<file path="src/rtl/seg7_scan.sv">
// seg7_scan: time-multiplexed 8-digit common-anode hex display driver with frame-synchronous double buffering
module seg7_scan #(
    parameter int DIV   = 100000,
    parameter int GUARD = 16,
    parameter bit LZB   = 1'b0
) (
    input  logic        clk,
    input  logic        rst_n,
    input  logic [31:0] value,
    input  logic        load,
    input  logic [7:0]  digit_en,
    output logic [7:0]  AN,
    output logic [6:0]  Seg,
    output logic        frame_done
);
    localparam int CW = (DIV > 1) ? $clog2(DIV) : 1;

    logic [CW-1:0] r_cnt, w_cnt_n;
    logic [2:0]    r_idx, w_idx_n;
    logic [31:0]   r_pending, r_shadow, w_shadow_n;
    logic          w_tick, w_wrap, w_blank, w_guard;
    logic [3:0]    w_nib;
    logic [6:0]    w_hex;

    // next-state of the scan counters and shadow buffer; outputs are derived from these
    always_comb begin
        w_tick     = r_cnt == CW'(DIV - 1);
        w_wrap     = w_tick && r_idx == 3'd7;
        w_cnt_n    = w_tick ? '0 : r_cnt + 1'b1;
        w_idx_n    = w_tick ? r_idx + 3'd1 : r_idx;
        w_shadow_n = w_wrap ? (load ? value : r_pending) : r_shadow;
        w_nib      = w_shadow_n[{w_idx_n, 2'b00} +: 4];
        w_guard    = int'(w_cnt_n) < GUARD;
        w_blank    = !digit_en[w_idx_n] ||
                     (LZB && w_idx_n != 3'd0 && (w_shadow_n >> {w_idx_n, 2'b00}) == 32'd0);
    end

    // active-low segment pattern for the selected nibble
    always_comb begin
        w_hex = 7'h7F;
        case (w_nib)
            4'h0: w_hex = 7'h40;
            4'h1: w_hex = 7'h79;
            4'h2: w_hex = 7'h24;
            4'h3: w_hex = 7'h30;
            4'h4: w_hex = 7'h19;
            4'h5: w_hex = 7'h12;
            4'h6: w_hex = 7'h02;
            4'h7: w_hex = 7'h78;
            4'h8: w_hex = 7'h00;
            4'h9: w_hex = 7'h10;
            4'hA: w_hex = 7'h08;
            4'hB: w_hex = 7'h03;
            4'hC: w_hex = 7'h46;
            4'hD: w_hex = 7'h21;
            4'hE: w_hex = 7'h06;
            4'hF: w_hex = 7'h0E;
            default: w_hex = 7'h7F;
        endcase
    end

    // counters, buffers and registered display outputs; reset blanks the display at once
    always_ff @(posedge clk or negedge rst_n) begin
        if (!rst_n) begin
            r_cnt      <= '0;
            r_idx      <= '0;
            r_pending  <= '0;
            r_shadow   <= '0;
            AN         <= 8'hFF;
            Seg        <= 7'h7F;
            frame_done <= 1'b0;
        end else begin
            r_cnt      <= w_cnt_n;
            r_idx      <= w_idx_n;
            r_shadow   <= w_shadow_n;
            if (load) r_pending <= value;
            Seg        <= w_blank ? 7'h7F : w_hex;
            AN         <= (w_blank || w_guard) ? 8'hFF : ~(8'd1 << w_idx_n);
            frame_done <= w_wrap;
        end
    end
endmodule

</file>
<file path="config.mk">
export PLATFORM = asap7
export DESIGN_NAME = seg7_scan
export DESIGN_NICKNAME = d
export VERILOG_FILES = /design/src/rtl/seg7_scan.sv
export SDC_FILE = /design/constraint.sdc
export NUM_CORES = 1
export LEC_CHECK = 0
export ABC_AREA = 1
export BUFFER_PORTS_ARGS = -buffer_cell BUFx4_ASAP7_75t_R
export CAP_MARGIN = 25
export CORE_MARGIN = 1
export CORE_UTILIZATION = 30
export CORNER = TC
export DETAILED_ROUTE_END_ITERATION = 10
export PLACE_DENSITY_LB_ADDON = 0.15
export SETUP_SLACK_MARGIN = 15.0
export SYNTH_ARGS = -nofsm -noshare
export SYNTH_HDL_FRONTEND = slang
export SYNTH_SLANG_ARGS = --single-unit
</file>
<file path="constraint.sdc">
# times in ps, capacitances in fF
create_clock -name clk -period 900 [get_ports clk]
set_input_delay 90 -clock clk [delete_from_list [all_inputs] [get_ports clk]]
set_output_delay 90 -clock clk [all_outputs]
set_load 10 [all_outputs]
</file>
==> results.cfg, run 1 <==
[outcome]
outcome = completed

[routing]
firstDrtPassIters = 4
drt_first_iter_violations = 87
wl_per_cell_um = 1.95
vias = 5475
drc_errors = 0
vias_per_cell = 6.23
routed_wl_um = 1720
antenna_left = 0

[power_and_ir_drop]
power_density_mw_per_mm2 = 2070
power_frac_comb_pct = 13.6
p_int_mw = 0.144
p_switching_mw = 0.0626
swShare_pct = 30.3
peakVddDrop_mv = 0.514
seqPwrFrac_pct = 47.7
clkPwrFrac_pct = 38.8
p_leak_nw = 73.5

[place]
place.gp.congestion = 0.533
postPlaceCellArea_um2 = 97.9
port_buffers = 58
dp_hpwl_um = 1210

[hold_path]
hold_path.class = primary input to asynchronous set/reset pin

[synthesis]
syn-instance-count = 609
synth_area_um2 = 86.9
avgSynthCellArea_um2 = 0.143
ys_types = 33
async_flop_share_pct = 100
yosys_warnings = 1
ys.flop_type = DFFASRHQNx1
synth-seq-cells = 100
ys_seq_area_share_pct = 43.6

[global_route]
grt_pass1_vias = 5394
track_usage_pct = 6.03
gr-total-overflow = 0
grt_start_max_net_pins = 65
grt_pass1_wl_um = 2780

[sta]
tightest_slew_ps = 213
maxSlewHeadroom_pct = 33.5
fmax_mhz = 1670
setup_viol = 0
min_period_ps = 599
clock_skew_ps = 5.27
tns_ps = 0
rsz0062_at_grt = false
timing.final.hold_violations = 0
fin_crit_sh_pct = 66.5
drv_slew = 0

[worst_setup_path]
critPathRequiredTime_ps = 950
crit_type = register to register
arrival_ps = 649
critPathMostFrequentCell = NAND2x1
max_stage_delay_ps = 122
critPathSlowestCell = NAND2x2
cp_cell_sequence = NAND2x1 > NOR2x1 > NAND2x1 > NOR3x2 > NAND2x2 > AND2x2 > INVx4 > OAI21x1 > NAND2x2 > INVx3 > NAND2x2 > AOI21x1 > NAND2x1 > NAND2x1
critPathMaxFanout = 31
reg2regPathDepth = 14
startpoint_type = register
cp-end-kind = register

[clock_tree]
clkTransAtPathRegs_ps = 30
clk_latency_ps = 67
ctsResizeCount = 0
cts_setup_buffers = 0
cts_root_buffer = BUFx4
clock-sinks = 100
cts_max_path_buffers = 2
cts_hold_repair.buffers = 0
tritoncts = built
h-tree-depth = 3
numCtsBuffers = 9

[cells_and_area]
nets = 793
num-fill-cells = 1365
drive_gt1_share_pct = 21.2
final_cell_area_um2 = 99.8
syn2layout_area_growth_pct = 15.0
antennaDiodeCount = 0

[floorplan]
row_count = 62
core_um2 = 284
start_util_pct = 30.6
io_pins = 59
die_width_um = 19.0
die_h_um = 19.0
dieArea_um2 = 362

[run]
drv_cap = 0
-- worst max-delay path: cells and delay by family, from the launching register on --
family,cells,cell delay (ps)
buffers and inverters,2,52
and+or+nand+nor,10,387
AOI/OAI and AO/OA,2,37
DFF,1,96
-- synth_stat cells (all sizes together), types with 2 or more instances --
master	count	area, um2
NAND2	87	8.14
NAND3	15	2.54
AND2	11	1.08
AND3	6	0.525
XOR2	11	1.76
OAI21	58	6.77
AOI21	47	5.48
OR3	3	0.262
NOR2	79	7.32
OR4	3	0.306
AO21	28	2.45
NOR3	7	1.25
OA21	35	3.57
DFFASRHQN	100	37.9
BUF	28	2.86
OAI22	2	0.292
INV	85	3.94
-- final cells by class --
class / count / area [um2] / area share, %
clock buffer: 14 / 1.72 / 1.72
clock inverter: 2 / 0.175 / 0.175
inverter: 85 / 3.94 / 3.94
multi-input combinational: 395 / 42.1 / 42.2
sequential: 100 / 37.9 / 38.0
tap: 124 / 3.62 / 3.62
tie: 100 / 4.37 / 4.38
timing repair buffer: 59 / 6.01 / 6.02
-- per-stage QoR --
| step | cells | worst slack [ps] | total power [mW] | util, % | hold slack (ps) |
|---|---|---|---|---|---|
| after global placement | 863 | 308 | 0.130 | 34.5 | 52.3 |
| after CTS | 879 | 297 | 0.210 | 35.2 | 45.2 |
| after floorplan | 708 | 487 | 0.120 | - | 51.0 |
| after detailed placement | 863 | 297 | 0.130 | 34.5 | 52.6 |
| after global routing | 879 | 271 | 0.215 | 35.2 | 39.3 |
| final | 879 | 301 | 0.207 | 35.2 | 39.2 |
-- registers in the layout, summed over array words and instances, names as in the netlist --
register,cells
AN,8
Seg,7
frame_done,1
r_cnt,17
r_idx,3
r_pending,32
r_shadow,32
-- power by group through the flow --
stage	combinational, mW	clock [mW]	sequential [mW]
global placement	0.0281	0	0.102
CTS	0.0283	0.0830	0.0986
finish	0.0281	0.0802	0.0986
floorplan	0.0182	0	0.101
global route	0.0300	0.0867	0.0987
detailed placement	0.0283	0	0.102
-- cell usage in the layout, fill, tap and decap left out, drive strengths merged --
master and count:
DFFASRHQN 100, TIEHI 100, NAND2 87, INV 87, NOR2 79, BUF 73, OAI21 58, AOI21 47
OA21 35, AO21 28, NAND3 15, XOR2 11, AND2 11, NOR3 7, AND3 6, OR3 3
OR4 3, OAI22 2, AND4 1, AOI22 1, OR5 1
-- routing by layer --
metal / track usage [%] / routed length [um]
M6: 0 / 0
M4: 1.52 / 96
M7: 0 / 0
M2: 14.7 / 775
M3: 11.6 / 800
M5: 1.83 / 44
-- path summary, 6_finish.rpt --
check	start	endpoint	slack [ps]
worst max register to register	r_cnt[12]	Seg[3]	301
max in group asynchronous	rst_n	r_cnt[5]	723
worst min register to register	r_cnt[0]	r_cnt[0]	54
worst max-delay path	r_cnt[12]	Seg[3]	301
worst min-delay path	rst_n	r_pending[15]	39
min in group clk	r_cnt[0]	r_cnt[0]	54
-- logic make-up after synthesis --
family	synth area share, %
buffers and inverters	7.82
AND/OR/NAND/NOR	24.9
flip-flops	43.6
XOR/XNOR	2.03
AO/OA/AOI/OAI	21.5
other	0.0504
No activity file was read; power rests on OpenSTA's default activity.
==> inputs of run 2 (changes only) <==
- clock period: 900 -> 600 ps (I/O delays scaled with it)
==> run 2 against run 1 <==
Cell count is 0.68% higher. Setup slack worse by 210 ps. Final area is 0.41% higher. Sequential cell count stayed put. Largest cell class unchanged. Clock power is 41% higher. Wire length is 0.41% lower. First-iteration DRC count is 40% lower. Global-route usage is 0.067 points lower. Via count hardly changed. Sequential power is 50% higher.
==> results.cfg, run 2 (same netlist as run 1, synthesis figures left out) <==
[worst_setup_path]
critPathMaxFanout = 22
startpoint_type = register
crit_type = register to register
critPathRequiredTime_ps = 650
cp-end-kind = register
arrival_ps = 561

[routing]
routed_wl_um = 1710
drt-m2-wl_um = 774
antenna_left = 0
vias = 5478
top_layer = M5
firstDrtPassIters = 2
drc_errors = 0
m4_length_um = 92
vias_per_cell = 6.19
wl_per_cell_um = 1.93
wl_m3_um = 808
drt_first_iter_violations = 52

[run]
drv_cap = 0

[floorplan]
io_pins = 59
start_util_pct = 30.6
die_width_um = 19.0
die_h_um = 19.0
row_count = 62
dieArea_um2 = 362
core_um2 = 284

[sta]
maxSlewHeadroom_pct = 33.1
drv_slew = 0
timing.final.hold_violations = 0
fmax_mhz = 1960
fin_crit_sh_pct = 85.2
tightest_slew_ps = 214
whs_ps = 18.2
setup_viol = 0
clock_skew_ps = 4.52
rsz0062_at_grt = false
min_period_ps = 511
tns_ps = 0

[clock_tree]
cts_hold_repair.buffers = 0
cts_max_path_buffers = 2
clk_latency_ps = 67
numCtsBuffers = 9
clock-sinks = 100
h-tree-depth = 3
cts_root_buffer = BUFx4
clkTransAtPathRegs_ps = 31
ctsResizeCount = 0
tritoncts = built
cts_setup_buffers = 0

[place]
dp_hpwl_um = 1220
place.gp.congestion = 0.526
port_buffers = 58

[hold_path]
hold_path.class = primary input to asynchronous set/reset pin

[global_route]
track_usage_pct = 5.97
grt_pass1_wl_um = 2750
grt_pass1_vias = 5306
grt_start_max_net_pins = 75
gr-total-overflow = 0

[cells_and_area]
syn2layout_area_growth_pct = 15.4
nets = 799
num-fill-cells = 1389
drive_gt1_share_pct = 21.8
top_regs = r_pending: 32 flops, r_shadow: 32 flops, r_cnt: 17 flops
final_cell_mix = DFFASRHQNx1, TIEHIx1, NAND2x1
antennaDiodeCount = 0

[power_and_ir_drop]
peakVddDrop_mv = 0.818
power_density_mw_per_mm2 = 3030
p_leak_nw = 74.7

[outcome]
outcome = completed
## run 2: report_power, final
group	internal (mW)	switching (mW)	leakage (nW)
Combinational	0.0162	0.0261	55.6
Sequential	0.146	0.00199	16.9
Clock	0.0449	0.0683	2.12
Total	0.207	0.0964	74.7
## run 2: final timing paths
check                          start            end  slack (ps)  cells after the start
max                        r_cnt[12]         Seg[3]          89                     15
min                            rst_n  r_pending[15]          18                      1
max reg2reg                r_cnt[12]         Seg[3]          89                     15
min reg2reg                 r_cnt[0]       r_cnt[0]          53                      0
max in group asynchronous      rst_n   r_pending[9]         457                      2
min in group clk           value[31]  r_pending[31]          30                      4
## run 2: metal layers
| layer | vias up | GRT usage (%) |
|---|---|---|
| M7 | - | 0 |
| M6 | 0 | 0 |
| M5 | 0 | 1.44 |
| M4 | 29 | 1.55 |
| M3 | 176 | 11.5 |
| M2 | 3149 | 14.7 |
| M1 | 2124 | - |
## run 2: layout make-up
class,instances,area [um2],share of cell area [%]
clock buffers,11,1.33,1.32
tie cells,100,4.37,4.36
flip-flops and latches,100,37.9,37.8
multi-input cells,395,42.1,42.0
repair buffers,65,6.59,6.57
well taps,124,3.62,3.61
inverters,85,3.94,3.93
clock inverters,5,0.394,0.393
## run 2: through the flow
stage | instances | worst slack [ps] | utilization (%) | total power [mW] | cell area [um2]
2_1_floorplan | 708 | 187 | - | 0.180 | 91.2
3_3_place_gp | 869 | 100 | 34.7 | 0.195 | 98.5
3_5_place_dp | 869 | 92.5 | 34.7 | 0.195 | 98.5
4_1_cts | 885 | 89.7 | 35.3 | 0.308 | 100
5_1_grt | 885 | 61.1 | 35.3 | 0.315 | 100
6_report | 885 | 88.8 | 35.3 | 0.303 | 100
## run 2: worst max-delay path, cell delays in order (launching register included)
cell and delay, ps:
DFFASRHQNx1 95, AND2x4 38, NAND2x2 13, NOR2x2 14, NAND3x2 38, NOR2x2 58
BUFx3 54, NAND2x1 30, AOI21x1 15, OAI21x1 22, AOI21x1 18, NOR2x2 21
AOI21x1 18, AOI21x1 23, NAND2x1 15, NAND2x1 13
==> inputs of run 3 (changes only) <==
- clock period: 600 -> 622 ps (I/O delays scaled with it)
==> run 3 against run 2 <==
Critical path depth decreased by 1. Worst hold slack got worse by 9.9 ps. Final area up 0.16%. Sequential power is 3% lower. Combinational power is 3% lower. Clock-buffer cell count up 2. Die area unchanged. Fmax rose by 0.56%. Core utilization up 0.057 points. Via count increased by 2.6%. Critical path type unchanged.
==> results.cfg, run 3 (same netlist as run 1, synthesis figures left out) <==
[floorplan]
die_h_um = 19.0
io_pins = 59
dieArea_um2 = 362
start_util_pct = 30.6
die_width_um = 19.0
row_count = 62
core_um2 = 284

[routing]
routed_wl_um = 1770
vias = 5620
m4_length_um = 97
antenna_left = 0
drt-m2-wl_um = 801
wl_m3_um = 839
wl_per_cell_um = 2.00
drt_first_iter_violations = 94
vias_per_cell = 6.36
firstDrtPassIters = 3
drc_errors = 0

[clock_tree]
numCtsBuffers = 9
cts_root_buffer = BUFx4
clk_latency_ps = 68
cts_hold_repair.buffers = 0
tritoncts = built
h-tree-depth = 3
cts_max_path_buffers = 2
cts_setup_buffers = 0
clkTransAtPathRegs_ps = 32
clock-sinks = 100
ctsResizeCount = 0

[worst_setup_path]
r2r_slack_ps = 114
reg2regPathDepth = 14
crit_end = Seg[0]
crit_type = register to register
arrival_ps = 559
r2r_end = Seg[0]
r2r_start = r_cnt[12]
critPathMaxFanout = 12
crit_start = r_cnt[12]
cp-end-kind = register
startpoint_type = register
critPathRequiredTime_ps = 673

[global_route]
grt_most_used_layer = M2
m2_usage_pct = 15.4
track_usage_pct = 6.20
grt_pass1_wl_um = 2850
gr-total-overflow = 0
grtUsagem4_pct = 1.49
gr-usage-m3_pct = 12.0
grt_pass1_vias = 5390
grt_start_max_net_pins = 65

[cells_and_area]
nets = 798
seq_area_um2 = 37.9
syn2layout_area_growth_pct = 15.6
multiInputGateArea_um2 = 42.1
top_regs = r_pending: 32 flops, r_shadow: 32 flops, r_cnt: 17 flops
drive_gt1_share_pct = 21.7
final_cell_mix = DFFASRHQNx1, TIEHIx1, NAND2x1
antennaDiodeCount = 0
num-fill-cells = 1365

[sta]
tns_ps = 0
tightest_slew_ps = 212
maxSlewHeadroom_pct = 33.9
timing.final.hold_violations = 0
min_period_ps = 508
drv_slew = 0
clock_skew_ps = 4.88
fmax_mhz = 1970
rsz0062_at_grt = false
setup_viol = 0
setup_slack_ps = 114
fin_crit_sh_pct = 81.7

[place]
place_ws_ps = 110
dp_hpwl_um = 1250
port_buffers = 58
place.gp.congestion = 0.557

[run]
drv_cap = 0

[power_and_ir_drop]
p_leak_nw = 74.9
peakVddDrop_mv = 1.17
power_density_mw_per_mm2 = 3010
power_mw = 0.302

[hold_path]
hold_path.class = primary input to asynchronous set/reset pin

[outcome]
outcome = completed
## run 3: cell types whose count changed in the layout (fill, tap and decap cells not counted)
cell	change
INVx4	+1
BUFx2	+1
BUFx6f	+1
BUFx10	+1
INVx6	+1
INVx3	-4
BUFx3	-2
## run 3: layout make-up
class                           count  share of cell area [%]
Tie cell                          100                    4.36
Sequential cell                   100                    37.8
Inverter                           85                    3.92
Multi-Input combinational cell    395                    41.9
Timing Repair Buffer               64                    6.53
Clock inverter                      3                   0.305
Clock buffer                       13                    1.60
Tap cell                          124                    3.60
## run 3: worst max-delay path: stages, from the launching register on
cell and delay (ps):
DFFASRHQNx1 95, NAND2x1 30, NOR2x1 19, NAND2x1 22, NOR3x2 35, NAND2x2 23, NAND2x1 12, NAND2x1 84
AOI21x1 36, OAI21x1 25, NAND2x2 23, INVx3 22, NAND2x1 16, OA21x2 31, OAI21x1 9
## run 3: how the worst min path moves through the flow
stage | to | slack (ps) | from | cells past startpoint
6_report | r_pending[10] | 8 | rst_n | 1
3_3_place_gp | r_cnt[0] | 52 | r_cnt[0] | 0
5_1_grt | r_pending[10] | 7 | rst_n | 1
2_1_floorplan | AN[0] | 36 | rst_n | 0
3_5_place_dp | r_cnt[0] | 53 | r_cnt[0] | 0
4_1_cts | r_pending[10] | 10 | rst_n | 1
## run 3: metrics by stage
| stage | util (%) | instances | instance area (um2) | hold WS (ps) |
|---|---|---|---|---|
| 2_1_floorplan | - | 708 | 91.2 | 35.5 |
| 6_report | 35.4 | 884 | 100 | 8.34 |
| 3_3_place_gp | 34.7 | 868 | 98.5 | 52.3 |
| 4_1_cts | 35.4 | 884 | 100 | 9.96 |
| 5_1_grt | 35.4 | 884 | 100 | 6.96 |
| 3_5_place_dp | 34.7 | 868 | 98.5 | 53.2 |
## run 3: per-layer routing
metal	share of wire [%]	vias up
M1	-	2123
M2	45	3259
M3	47	211
M4	5.5	27
M5	1.9	0
M6	0	0
M7	0	-
## run 3: power by group
| group | leakage [nW] | switching (mW) | internal, mW | total [mW] |
|---|---|---|---|---|
| registers | 16.9 | 0.00194 | 0.141 | 0.143 |
| logic | 55.5 | 0.0253 | 0.0157 | 0.0411 |
| clock network | 2.45 | 0.0678 | 0.0509 | 0.119 |
| total | 74.9 | 0.0950 | 0.207 | 0.302 |
